==> src/rtl/mult_div_unit.sv <==
// Iterative HI/LO multiply/divide: 33-cycle MULT/DIV (busy stalls the pipe), single-edge MTHI/MTLO.
// start is only honoured in IDLE; requests made while busy are dropped.
module mult_div_unit #(
   parameter int WIDTH = 32
) (
   input  logic             clock,
   input  logic             reset,
   input  logic             start,
   input  logic [2:0]       op,
   input  logic [WIDTH-1:0] rs_val,
   input  logic [WIDTH-1:0] rt_val,
   output logic             busy,
   output logic             done,
   output logic [WIDTH-1:0] hi,
   output logic [WIDTH-1:0] lo
);
   localparam int CW = $clog2(WIDTH);

   typedef enum logic [1:0] {IDLE, RUN, FIX} state_t;

   state_t             r_state;
   logic [CW-1:0]      r_cnt;
   logic               r_busy, r_done, r_is_div, r_neg_q, r_neg_r, r_dz;
   logic [WIDTH-1:0]   r_hi, r_lo, r_a, r_b, r_rem;
   logic [2*WIDTH-1:0] r_acc;

   logic               w_a_neg, w_b_neg, w_qbit;
   logic [WIDTH-1:0]   w_a_mag, w_b_mag, w_sub, w_quo, w_rmd;
   logic [WIDTH:0]     w_sum, w_shift;
   logic [2*WIDTH-1:0] w_acc_next, w_prod;

   always_comb begin
      // op[0]==0 selects the signed MULT/DIV variants
      w_a_neg    = !op[0] && rs_val[WIDTH-1];
      w_b_neg    = !op[0] && rt_val[WIDTH-1];
      w_a_mag    = w_a_neg ? -rs_val : rs_val;
      w_b_mag    = w_b_neg ? -rt_val : rt_val;
      w_sum      = {1'b0, r_acc[2*WIDTH-1:WIDTH]} + {1'b0, (r_acc[0] ? r_b : {WIDTH{1'b0}})};
      w_acc_next = {w_sum, r_acc[WIDTH-1:1]};
      // Partial remainder is one bit wider than the divisor before the trial subtract
      w_shift    = {r_rem, r_acc[WIDTH-1]};
      w_qbit     = (w_shift >= {1'b0, r_b});
      w_sub      = w_shift[WIDTH-1:0] - r_b;
      w_prod     = r_neg_q ? -r_acc : r_acc;
      w_quo      = r_neg_q ? -r_acc[WIDTH-1:0] : r_acc[WIDTH-1:0];
      w_rmd      = r_neg_r ? -r_rem : r_rem;
   end

   always_ff @(posedge clock) begin
      if (reset) begin
         r_state  <= IDLE;
         r_cnt    <= '0;
         r_busy   <= 1'b0;
         r_done   <= 1'b0;
         r_hi     <= '0;
         r_lo     <= '0;
         r_is_div <= 1'b0;
         r_neg_q  <= 1'b0;
         r_neg_r  <= 1'b0;
         r_dz     <= 1'b0;
         r_a      <= '0;
         r_b      <= '0;
         r_rem    <= '0;
         r_acc    <= '0;
      end else begin
         r_done <= 1'b0;
         case (r_state)
            IDLE: begin
               if (start) begin
                  case (op)
                     3'b000, 3'b001, 3'b010, 3'b011: begin
                        r_is_div <= op[1];
                        r_a      <= w_a_mag;
                        r_b      <= w_b_mag;
                        r_acc    <= {{WIDTH{1'b0}}, w_a_mag};
                        r_rem    <= '0;
                        r_neg_q  <= w_a_neg ^ w_b_neg;
                        r_neg_r  <= w_a_neg;
                        r_dz     <= (rt_val == '0);
                        r_cnt    <= '0;
                        r_busy   <= 1'b1;
                        r_state  <= RUN;
                     end
                     3'b100:  r_hi <= rs_val;
                     3'b101:  r_lo <= rs_val;
                     default: ;
                  endcase
               end
            end
            RUN: begin
               if (r_is_div) begin
                  r_rem              <= w_qbit ? w_sub : w_shift[WIDTH-1:0];
                  r_acc[WIDTH-1:0]   <= {r_acc[WIDTH-2:0], w_qbit};
               end else begin
                  r_acc <= w_acc_next;
               end
               r_cnt <= r_cnt + CW'(1);
               if (r_cnt == CW'(WIDTH-1)) r_state <= FIX;
            end
            FIX: begin
               if (!r_is_div) begin
                  {r_hi, r_lo} <= w_prod;
               end else if (r_dz) begin
                  // Divide by zero returns all-ones quotient and the original dividend
                  r_lo <= '1;
                  r_hi <= r_neg_r ? -r_a : r_a;
               end else begin
                  r_lo <= w_quo;
                  r_hi <= w_rmd;
               end
               r_done  <= 1'b1;
               r_busy  <= 1'b0;
               r_state <= IDLE;
            end
            default: r_state <= IDLE;
         endcase
      end
   end

   assign busy = r_busy;
   assign done = r_done;
   assign hi   = r_hi;
   assign lo   = r_lo;
endmodule

==> config.mk <==
export PLATFORM = ihp-sg13g2
export DESIGN_NAME = mult_div_unit
export DESIGN_NICKNAME = d
export VERILOG_FILES = /design/src/rtl/mult_div_unit.sv
export SDC_FILE = /design/constraint.sdc
export NUM_CORES = 1
export LEC_CHECK = 0
export BUFFER_PORTS_ARGS = -buffer_cell sg13g2_buf_2
export CORE_MARGIN = 20
export CORE_UTILIZATION = 40
export CTS_CLUSTER_SIZE = 4
export DETAILED_ROUTE_END_ITERATION = 10
export GPL_TIMING_DRIVEN = 0
export PLACE_DENSITY = 0.67
export SLEW_MARGIN = 20
export SYNTH_ARGS = -nofsm -noshare
export SYNTH_HDL_FRONTEND = slang
export SYNTH_SLANG_ARGS = --single-unit
==> constraint.sdc <==
create_clock -name clock -period 2.7 [get_ports clock]
set_clock_uncertainty 0.15 [all_clocks]
set_input_delay 0 -clock clock [delete_from_list [all_inputs] [get_ports clock]]
set_output_delay 0 -clock clock [all_outputs]
set_load 0.005 [all_outputs]
* Word level (Yosys, flattened, before mapping)
Index checks and enable logic that the tools add are counted.
** Word-level totals
- Register bits :: 237
- Bits of input ports :: 70
- Output and inout bits :: 66
- Word-level logic and storage cells :: 96
** Cells by class
- Add/sub/neg operators :: 9
- $lt $le $gt $ge :: 1
- Equality and inequality tests :: 15
- Multiplexer cells :: 38
- Bitwise operators :: 1
- Reductions and logical operators :: 17
** Operator list (number)
- 2-to-1 mux 32 bit :: 20
- 2-to-1 mux 64 bit :: 3
- case mux 32 bit (2 select lines) :: 3
- negator 32 bit :: 5
- case mux 64 bit (2 select lines) :: 1
- negator 64 bit :: 1
- adder 32 x 32 -> 33 bit :: 1
- greater-or-equal comparator 33 x 32 -> 1 bit :: 1
- zero test 32 bit :: 1
- subtractor 32 bit :: 1
- AND reduction 3 bit :: 6
- != test 2 bit (second input constant) :: 7
- 2-to-1 mux 5 bit :: 2
- case mux 5 bit (2 select lines) :: 1
- AND reduction 4 bit :: 2
- equality test 3 x 2 -> 1 bit (second input constant) :: 2
- equality test 3 bit (second input constant) :: 2
- 2-to-1 mux 2 bit :: 3
- adder 5 x 1 -> 5 bit (second input constant) :: 1
- equality test 5 bit (second input constant) :: 1
- case mux 2 bit (2 select lines) :: 1
- nonzero test 2 bit :: 2
- OR reduction 4 bit :: 1
- equality test 3 x 1 -> 1 bit (second input constant) :: 1
- other kinds (9) :: 12

* Longest topological paths before layout
Gate-level depths: netlist of run 1.
- Depth in word-level cells :: 6
- Mapped depth :: 20
- Gate-level depth less buffers :: 14

* Worst setup path before layout of run 1
Ideal clock, no wire load.
- Kind :: reg-to-reg
- From :: reg r_acc[0]
- To :: reg r_hi[31], in the netlist hi[31]
- Setup time :: 0.122 ns
- Arrival :: 2.570 ns
- Data required time :: 2.428 ns
- Slack :: -0.142 ns
- Cell stages (with the launch flop) :: 21
- Buffers on the path :: 6
- Clock period less this slack :: 2.842 ns
- Cells stage by stage :: dfrbpq_1 > buf_4 > or4_1 > buf_4 > nor4_2 > nand4_1 > or4_1 > buf_4 > or3_1 > buf_4 > or4_1 > buf_2 > or4_1 > or2_1 > buf_2 > nor4_2 > nand3b_1 > nand4_1 > a221oi_1 > a21oi_1 > a21oi_2
** Between the ends
- Word-level cells in the longest chain between the ends :: 4
** RTL lines
- from (decl) :: line 25 : logic [2*WIDTH-1:0] r_acc;
- from (signal assigned) :: line 75 : r_acc <= {{WIDTH{1'b0}}, w_a_mag};
- from (signal, indexed assignment) :: line 93 : r_acc[WIDTH-1:0] <= {r_acc[WIDTH-2:0], w_qbit};
- from (signal assigned) :: line 95 : r_acc <= w_acc_next;
- negator 64 bit :: line 44 : w_prod = r_neg_q ? -r_acc : r_acc;
- 2-to-1 mux 64 bit :: line 44
- 2-to-1 mux 32 bit :: line 101 : if (!r_is_div) begin
- case mux 32 bit (2 select lines) :: line 67 : case (r_state)
- to (signal assigned) :: line 102 : {r_hi, r_lo} <= w_prod;
- to (signal assigned) :: line 106 : r_hi <= r_neg_r ? -r_a : r_a;
- to (signal assigned) :: line 109 : r_hi <= w_rmd;
- to (decl) :: line 24 : logic [WIDTH-1:0] r_hi, r_lo, r_a, r_b, r_rem;
No other way between the ends.
A chain may end at the register's enable or synchronous reset.

* Worst setup path in the final report of run 1
Same ends and word-level chain as after synthesis.

==> results of run 1 <==
cells by family after synthesis:
kind of cell    after synthesis  synth area share, %
buf+inv                     487                 9.51
other cells                   1               0.0200
flops                       237                 32.0
mux                          26                 1.30
compound gates              685                 18.6
xor+xnor                    299                 12.0
simple gates               1148                 26.6
how the worst max path moves through the flow:
stage,endpoint,depth (start not counted),from,slack [ns]
6_report,hi[31],17,r_acc[0],-0.40
5_1_grt,r_acc[39],31,r_acc[0],-0.57
3_3_place_gp,hi[31],20,r_acc[0],-0.78
3_5_place_dp,lo[1],20,r_acc[0],-1.23
2_1_floorplan,hi[31],20,r_acc[0],-0.09
4_1_cts,hi[30],18,r_acc[1],-0.29
placed cells by master, fill, tap and decap left out, types with 11 or more instances in the layout:
cell type,instances
a21o_1,32
a21oi_1,268
a21oi_2,21
a221oi_1,65
a22oi_1,38
and2_1,29
buf_1,619
buf_16,102
buf_2,178
buf_8,28
dfrbpq_1,233
dlygate4sd3_1,92
inv_1,112
mux2_1,26
nand2_1,319
nand2_2,11
nand2b_1,46
nand3_1,109
nand3b_1,12
nand4_1,23
nor2_1,335
nor2_2,11
nor2b_1,37
nor3_1,73
nor3_2,11
nor4_1,18
nor4_2,16
o21ai_1,261
or2_1,43
or3_1,12
or4_1,19
tiehi,237
xnor2_1,191
xor2_1,108
through the flow:
step	cell area (um2)	std cells	total power, mW	hold slack (ns)
floorplan	38000	3119	5.85	-0.0442
global placement	39100	3242	6.23	0.0663
detailed placement	40500	3430	6.33	0.0696
CTS	47300	3718	12.5	0.0606
global route	48600	3774	12.9	0.0734
finish	48600	3774	12.6	0.0347
power groups by stage:
stage	Sequential (mW)	Clock, mW	Combinational [mW]
2_1_floorplan	4.98	0	0.867
3_3_place_gp	4.99	0	1.25
3_5_place_dp	4.99	0	1.34
4_1_cts	4.96	5.96	1.56
5_1_grt	4.97	6.14	1.81
6_report	4.97	5.97	1.68
cell type report:
cell class	instances	area share [%]
tie cells	237	3.54
clock buffers	81	7.56
multi-input cells	2158	44.5
clock inverters	2	0.0261
flip-flops and latches	237	23.9
inverters	114	1.32
repair buffers	594	13.1
plain buffers	351	6.09
routing by layer:
layer	up-vias	part of all wire (%)	wire [um]
Metal4	130	11	13100
Metal2	10841	43	53400
Metal1	11319	-	-
Metal5	-	1.9	2340
Metal3	1632	44	55000
synthesized netlist by cell type:
cell	instances
nand2b_1	48
nand4_1	23
nor2b_1	42
nand3b_1	12
nand2_1	329
o21ai_1	261
nor3_2	1
a21o_1	32
buf_2	33
nor3_1	83
a22oi_1	38
xnor2_1	191
nand2_2	1
buf_4	9
nor4_2	9
or4_1	19
a21oi_1	288
or2_1	43
nor4_1	25
buf_1	331
and4_1	8
a221oi_1	65
xor2_1	108
tiehi	1
nand3_1	109
nor2b_2	1
nor2_1	346
and3_1	6
a21oi_2	1
inv_1	114
or3_1	13
mux2_1	26
and2_1	30
dfrbpq_1	237
worst register-to-register path, stage delays in order, from the launching register on:
cell and delay [ns]:
dfrbpq_1 0.18, buf_8 0.08, or4_1 0.23, nor4_2 0.14, buf_1 0.11, nand4_1 0.09, buf_4 0.12, or4_1 0.21
or3_2 0.24, or4_1 0.22, or4_1 0.21, or2_1 0.14, nor4_2 0.21, nand3b_1 0.12, nand4_1 0.11, a221oi_1 0.24
a21oi_2 0.10, a21oi_2 0.09
state kept, by name, summed over array words and instances, names as in the netlist, 2 cells and up:
name / flops
hi: 32
lo: 32
r_a: 32
r_acc: 64
r_b: 32
r_cnt: 5
r_rem: 32
r_state: 2
timing repair:
item | CTS | global route
pin swaps | 76 | 153
endpoints found under the hold margin | 160 | 0
setup buffers | 130 | 90
setup endpoints to repair | 95 | 97
resized for setup | 119 | 127
hold buffers | 92 | 0
==> flow_summary_export.csv, run 1 <==
group,metric,value,unit
sta,fmax,0.322,GHz
sta,fin_crit_sh,115,%
run_status,status,"complete, but fails checks",
global_route,use_metal3,21.9,%
setup_path,rr_endpoint,"hi[31]",
setup_path,cp_num_buf_inv,3,
layout,final_layout_size_suffix_gt1_share,10.7,%
setup_path,rrSetupSlack,-0.40,ns
floorplan,die_x,341,um
floorplan,die_y,341,um
setup_path,worstPathMaxFanout,3,
setup_path,reg2reg_depth,17,
cts,root_buffer,"buf_16",
setup_path,crit_type,"reg2reg",
yosys,yosysSeqAreaShare,32.0,%
detailed_routing,drt_iter0_drc,2053,
global_route,grt.metal2_usage,30.9,%
sta,drv_fanout,1,
global_route,grt_pass1_vias,22244,
job,cap_viol_max_count,0,
detailed_routing,drtPass1Iterations,7,
global_route,grt_start_max_net_pins,17,
yosys,synth_area_per_cell,12.6,um2
pwr,seqPwrFrac,39.4,%
yosys,synth_warnings,1,
layout,seqCellArea,11600,um2
sta,rsz0062_at_grt,"yes",
place,io_buffers,123,
floorplan,row_count,78,
pwr,p_clk_share,47.3,%
pwr,switching_share,21.0,%
setup_path,cp_top_family,"simple AND/OR/NAND/NOR gates",
floorplan,die_area,116000,um2
global_route,grt_use_metal4,1.12,%
setup_path,cpMostUsedCell,"or4_1",
floorplan,pin_count,136,
setup_path,critPathLaunchType,"flop",
cts,cts_max_path_buffers,3,
sta,drv_slew,0,
cts,clk_latency,0.32,ns
yosys,synth_seq_cells,237,
layout,num-fill-cells,5048,
place,dpl.hpwl,95.5,mm
pwr,p_int,9.96,mW
detailed_routing,vias,23922,
setup_path,critPathMaxStageDelay,0.24,ns
sta,worstMarginPinSlew,0.575,ns
min_path,holdCritStartpoint,"rt_val[6]",
cts,cts.clk_slew.worst_paths,0.02,ns
min_path,holdPathEnd,"r_b[7]",
sta,fin_setup_tns,-9.32,ns
floorplan,core_area,88700,um2
yosys,synth.area.top_cells,"dfrbpq_1, xnor2_1, a21oi_1, nor2_1, buf_1",
detailed_routing,ant_nets,0,
setup_path,end_kind,"flop",
setup_path,timing.rr.start,"r_acc[0]",
detailed_routing,via_per_inst,6.34,
global_route,grt_pass1_wl,174,mm
pwr,power_density,260,nW/um2
detailed_routing,drc_errors,0,
floorplan,initial_core_util,40.9,%
yosys,synth.distinct_cells,34,
global_route,top_usage_layer,"Metal2",
place,dp_slack,-1.23,ns
cts,cts_buffers,77,
yosys,yosysTopAreaCell,"dfrbpq_1",
sta,fin_crit,3.10,ns
detailed_routing,wl_per_cell,32.8,um
sta,maxSlewHeadroom,77.1,%
cts,cts_tree,"built",
global_route,antenna_found_initial,0,
layout,n_antenna_cell,0,
floorplan,taps,0,
layout,multi_input_area,21600,um2
layout,final_util,54.8,%
run_status,violations,"fanout limit, setup timing",
pwr,combPwrFrac,13.3,%
layout,fin_nets,3840,
global_route,overflow,0,
yosys,synth_top_area_share,32.0,%
yosys,synthCells,2883,
place,globalplace.congestion,0.529,
cts,ctsHtreeMaxLevel,4,
setup_path,worstPathCellList,"buf_8 -> or4_1 -> nor4_2 -> buf_1 -> nand4_1 -> buf_4 -> or4_1 -> or3_2 -> or4_1 -> or4_1 -> or2_1 -> nor4_2 -> nand3b_1 -> nand4_1 -> a221oi_1 -> a21oi_2 -> a21oi_2",
pwr,netSwitchingPower,2.65,mW
sta,final_hold_viol_count,0,
setup_path,cp_data_arrival_time,3.15,ns
layout,syn_to_final_growth,33.8,%
detailed_routing,routed_wl,124,mm
cts,cts_sinks,237,
pwr,power_leakage,2830,nW
min_path,min_path_type,"in2reg",
min_path,holdPathStages,7,
global_route,track_usage,13.4,%
pwr,peakVddDrop,8.08,mV
yosys,syn_area,36300,um2
setup_path,slowest_stage,"or3_2",
setup_path,required,2.75,ns
sta,setup_violations,56,
sta,fin_ws,-0.403,ns
Power figures use the tool's default switching activity.
==> inputs of run 2 (changes only) <==
Settings changed: SETUP_SLACK_MARGIN from default to 0.15, SLEW_MARGIN 20 to default.
==> flow_summary_export.csv, run 2 (synthesized netlist as in run 1, its figures left out) <==
group,metric,value,unit
run_status,status,"complete, but fails checks",
run_status,violations,"fanout limit, setup timing",
cts,cts.clk_slew.worst_paths,0.02,ns
detailed_routing,drc_errors,0,
detailed_routing,drtPass1Iterations,7,
floorplan,die_x,341,um
setup_path,slowest_stage,"a221oi_1",
sta,fin_crit_sh,130,%
sta,drv_slew,0,
sta,drv_fanout,1,
pwr,seqPwrFrac,38.8,%
sta,holdWs,0.0711,ns
detailed_routing,via_per_inst,6.34,
detailed_routing,vias,24694,
layout,final_cell_mix,"buf_1, nor2_1, nand2_1",
cts,cts_max_path_buffers,3,
setup_path,reg2reg_depth,33,
layout,fin_nets,3963,
floorplan,die_area,116000,um2
place,dpl.hpwl,95.9,mm
detailed_routing,drt_iter0_drc,2345,
pwr,p_clk_share,46.8,%
layout,syn_to_final_growth,39.0,%
sta,final_hold_viol_count,0,
pwr,p_int,10.1,mW
detailed_routing,wl_per_cell,32.5,um
setup_path,end_kind,"flop",
global_route,grt_start_max_net_pins,17,
floorplan,core_area,88700,um2
min_path,holdPathEnd,"r_acc[3]",
pwr,netSwitchingPower,2.71,mW
detailed_routing,ant_nets,0,
min_path,holdCritStartpoint,"rs_val[2]",
setup_path,required,2.75,ns
place,dp_slack,-1.23,ns
layout,n_antenna_cell,0,
floorplan,initial_core_util,40.9,%
cts,root_buffer,"buf_16",
pwr,combPwrFrac,14.4,%
global_route,overflow,0,
setup_path,worstPathMaxFanout,8,
cts,cts_tree,"built",
cts,ctsHtreeMaxLevel,4,
place,globalplace.congestion,0.531,
sta,rsz0062_at_grt,"yes",
sta,fin_ws,-0.798,ns
floorplan,pin_count,136,
setup_path,cp_data_arrival_time,3.54,ns
layout,final_common_cell,"buf_1",
min_path,holdPathStages,7,
sta,maxSlewHeadroom,75.3,%
job,cap_viol_max_count,0,
global_route,grt_pass1_vias,22684,
global_route,antenna_found_initial,0,
cts,cts_sinks,237,
setup_path,crit_type,"reg2reg",
place,io_buffers,123,
sta,fmax,0.286,GHz
setup_path,rr_endpoint,"r_acc[63]",
setup_path,critPathLaunchType,"flop",
layout,final_cells,3897,
pwr,power_leakage,2740,nW
place,placed_cells,3430,
setup_path,rrSetupSlack,-0.80,ns
layout,regMostFlops,"r_acc",
floorplan,die_y,341,um
setup_path,critPathMaxStageDelay,0.25,ns
pwr,peakVddDrop,8.56,mV
setup_path,cpMostUsedCell,"buf_8",
min_path,min_path_type,"in2reg",
pwr,power_density,253,nW/um2
floorplan,taps,0,
sta,worstMarginPinSlew,0.619,ns
layout,largest_reg_flops,64,
cts,clk_latency,0.32,ns
global_route,grt_pass1_wl,178,mm
setup_path,timing.rr.start,"r_acc[0]",
layout,final_layout_size_suffix_gt1_share,13.1,%
cts,cts_buffers,77,
sta,fin_crit,3.50,ns
layout,num-fill-cells,4932,
global_route,track_usage,13.6,%
floorplan,row_count,78,
pwr,switching_share,21.2,%
detailed_routing,routed_wl,127,mm
sta,setup_violations,99,
[run 2: cell types whose count changed in the layout (fill, tap and decap cells not counted), sizes merged]
cell         delta
dlygate4sd3     -7
buf           +130
[run 2: final cells by class]
class	instances	area (um2)	share of cell area [%]
timing repair buffer	695	7520	14.9
clock buffer	81	3670	7.28
inverter	114	637	1.26
buffer	373	3400	6.73
sequential	237	11600	23.0
multi-input combinational	2158	21900	43.4
clock inverter	2	12.7	0.0252
tie	237	1720	3.41
[run 2: critical path: cells and delay by family, from the launching register on]
family / cells / cell delay, ns
buffers and inverters: 21 / 1.69
and+or+nand+nor: 4 / 0.37
DFF: 1 / 0.18
AOI/OAI and AO/OA: 8 / 1.00
[run 2: what timing repair did]
action / 4_1_cts / 5_1_grt
setup buffers: 192 / 106
setup endpoints to repair: 108 / 147
hold buffers: 85 / 7
gates resized for setup: 236 / 147
hold endpoints to repair: 162 / 17
pin swaps: 155 / 139
[run 2: per-layer routing]
layer,vias up,wire length [um],GRT usage (%)
Metal1,11559,-,-
Metal2,11252,54400,31.1
Metal3,1757,56000,22.3
Metal4,126,14200,1.67
Metal5,-,1980,0.470
[run 2: worst max-delay path by stage]
stage,startpoint,to
global placement,r_acc[0],hi[31]
detailed placement,r_acc[0],lo[1]
finish,r_acc[0],r_acc[63]
floorplan,r_acc[0],hi[31]
global route,r_acc[0],lo[12]
CTS,r_acc[0],lo[12]
[run 2: power groups by stage]
| stage | clock, mW | sequential (mW) | combinational (mW) |
|---|---|---|---|
| 6_report | 5.98 | 4.96 | 1.84 |
| 2_1_floorplan | 0 | 4.98 | 0.867 |
| 5_1_grt | 6.15 | 4.97 | 1.97 |
| 3_3_place_gp | 0 | 4.99 | 1.25 |
| 4_1_cts | 5.97 | 4.96 | 1.67 |
| 3_5_place_dp | 0 | 4.99 | 1.34 |
[run 2: metrics by stage]
step	cell area [um2]	utilization (%)	setup TNS, ns	total power, mW
floorplan	38000	-	-0.129	5.85
global placement	39100	44.1	-24.16	6.24
detailed placement	40500	45.6	-50.69	6.33
CTS	48700	54.9	-16.26	12.6
global route	50500	56.9	-48.27	13.1
finish	50500	56.9	-33.77	12.8
==> inputs of run 3 (changes only) <==
Settings changed: PLACE_DENSITY 0.67 to 0.65.
Clock period 2.7 ns to 4.15 ns, I/O delays scaled along.
==> flow_summary_export.csv, run 3 (synthesized netlist as in run 1, its figures left out) <==
group,metric,value,unit
run_status,status,"complete, but fails checks",
run_status,violations,"fanout limit",
global_route,antenna_found_initial,0,
cts,root_buffer,"buf_16",
global_route,track_usage,13.0,%
detailed_routing,drc_errors,0,
global_route,top_usage_layer,"Metal2",
layout,final_common_cell,"buf_1",
cts,ctsHtreeMaxLevel,4,
sta,fmax,0.264,GHz
job,cap_viol_max_count,0,
layout,final_cell_mix,"buf_1, nor2_1, nand2_1",
floorplan,die_area,116000,um2
layout,n_antenna_cell,0,
sta,worstMarginPinSlew,0.580,ns
setup_path,cp_data_arrival_time,3.82,ns
setup_path,worstPathMaxFanout,8,
sta,fin_crit,3.79,ns
pwr,peakVddDrop,25.2,mV
cts,cts.clk_slew.worst_paths,0.02,ns
sta,fin_ws,0.360,ns
setup_path,slowest_stage,"a221oi_1",
global_route,grt_start_max_net_pins,17,
setup_path,cpMostUsedCell,"buf_1",
detailed_routing,drtPass1Iterations,5,
cts,clk_latency,0.32,ns
global_route,grt_use_metal4,0.555,%
setup_path,worstSetupStartpoint,"r_acc[0]",
global_route,use_metal3,22.5,%
layout,seqCellArea,11600,um2
place,post_dp_cell_area,40500,um2
min_path,holdCritStartpoint,"op[1]",
cts,cts_max_path_buffers,3,
floorplan,pin_count,136,
place,dp_slack,0.158,ns
pwr,power_density,177,nW/um2
min_path,min_path_type,"in2reg",
global_route,grt_pass1_wl,170,mm
setup_path,end_kind,"flop",
place,dpl.hpwl,96.3,mm
pwr,seqPwrFrac,39.9,%
setup_path,cp_top_family,"buffers and inverters",
sta,fin_crit_sh,91.3,%
pwr,switching_share,21.0,%
sta,drv_slew,0,
detailed_routing,via_per_inst,6.33,
floorplan,die_y,341,um
layout,regMostFlops,"r_acc",
setup_path,required,4.18,ns
detailed_routing,drt_iter0_drc,1907,
sta,fin_setup_tns,0,ns
sta,maxSlewHeadroom,76.9,%
pwr,total_power,8.09,mW
setup_path,worstPathCellList,"buf_4 -> buf_2 -> buf_1 -> buf_2 -> buf_1 -> buf_2 -> buf_2 -> buf_1 -> buf_1 -> buf_1 -> buf_1 -> buf_1 -> buf_2 -> buf_1 -> buf_2 -> nand2_1 -> xor2_1 -> a221oi_1 -> a21oi_1 -> nor2_1",
layout,syn_to_final_growth,25.9,%
place,io_buffers,123,
pwr,netSwitchingPower,1.70,mW
pwr,power_leakage,2920,nW
detailed_routing,ant_nets,0,
layout,num-fill-cells,5337,
floorplan,die_x,341,um
cts,cts_sinks,237,
sta,rsz0062_at_grt,"no",
layout,largest_reg_flops,64,
setup_path,critPathMaxStageDelay,0.27,ns
detailed_routing,routed_wl,118,mm
floorplan,row_count,78,
detailed_routing,wl_per_cell,32.9,um
cts,cts_tree,"built",
cts,cts_buffers,77,
pwr,p_clk_share,48.1,%
floorplan,core_area,88700,um2
layout,final_layout_size_suffix_gt1_share,7.29,%
global_route,grt.metal2_usage,29.6,%
place,globalplace.congestion,0.521,
pwr,p_int,6.39,mW
global_route,grt_pass1_vias,21778,
setup_path,cp_num_buf_inv,15,
sta,final_hold_viol_count,0,
cts,postCtsSetupBuffers,0,
layout,design_area,45700,um2
sta,drv_fanout,1,
layout,final_cells,3607,
setup_path,timing.rr.start,"r_acc[0]",
setup_path,crit_type,"reg2reg",
floorplan,initial_core_util,40.9,%
sta,setup_violations,0,
floorplan,taps,0,
place,placed_cells,3430,
layout,multi_input_area,21200,um2
global_route,overflow,0,
setup_path,critPathLaunchType,"flop",
pwr,combPwrFrac,12.0,%
detailed_routing,vias,22823,
layout,fin_nets,3673,
run 3: cell types whose count changed in the layout (fill, tap and decap cells not counted), moves of 16 or more:
cell,before,now
a21oi_1,248,288
a21oi_2,41,1
buf_1,701,516
buf_16,110,81
buf_2,190,159
buf_8,54,0
nand2_1,297,329
nand2_2,33,1
nor2_1,330,346
nor2_2,16,0
run 3: cell type report:
cell class,instances,share of cell area (%)
Timing Repair Buffer,405,8.79
Clock inverter,2,0.0278
Tie cell,237,3.76
Sequential cell,237,25.4
Multi-Input combinational cell,2158,46.4
Clock buffer,81,8.04
Buffer,373,6.19
Inverter,114,1.36
run 3: final timing paths:
path	to	slack, ns	depth (start not counted)
setup / recovery	lo[1]	0.36	20
setup reg to reg	lo[1]	0.36	20
hold / removal	r_is_div	0.13	4
hold reg to reg	lo[27]	0.15	2
run 3: through the flow:
stage	hold WS, ns	util, %
final	0.135	51.5
after global routing	0.0770	51.5
after CTS	0.0606	51.5
after detailed placement	0.0738	45.6
after global placement	0.0736	44.1
after floorplan	-0.0442	-
run 3: power groups by stage:
stage	sequential (mW)	clock, mW	combinational, mW
2_1_floorplan	3.24	0	0.564
5_1_grt	3.23	4.00	1.05
6_report	3.23	3.89	0.974
4_1_cts	3.23	3.88	0.944
3_3_place_gp	3.25	0	0.815
3_5_place_dp	3.25	0	0.873
run 3: layer usage:
layer,wire length (um),share of wire (%)
Metal2,51900,44
Metal4,9650,8.1
Metal5,915,0.77
Metal3,56000,47
run 3: repair_timing:
item | in CTS | in global routing
gates resized for setup | 0 | 3
hold endpoints to repair | 162 | 0
setup endpoints to repair | 0 | 10
hold buffers | 94 | 0
run 3: tightest hold or removal path, delay by kind of cell:
family / cells / cell delay (ns)
buffers and inverters: 2 / 0.47
AOI/OAI and AO/OA: 1 / 0.05
and+or+nand+nor: 1 / 0.04
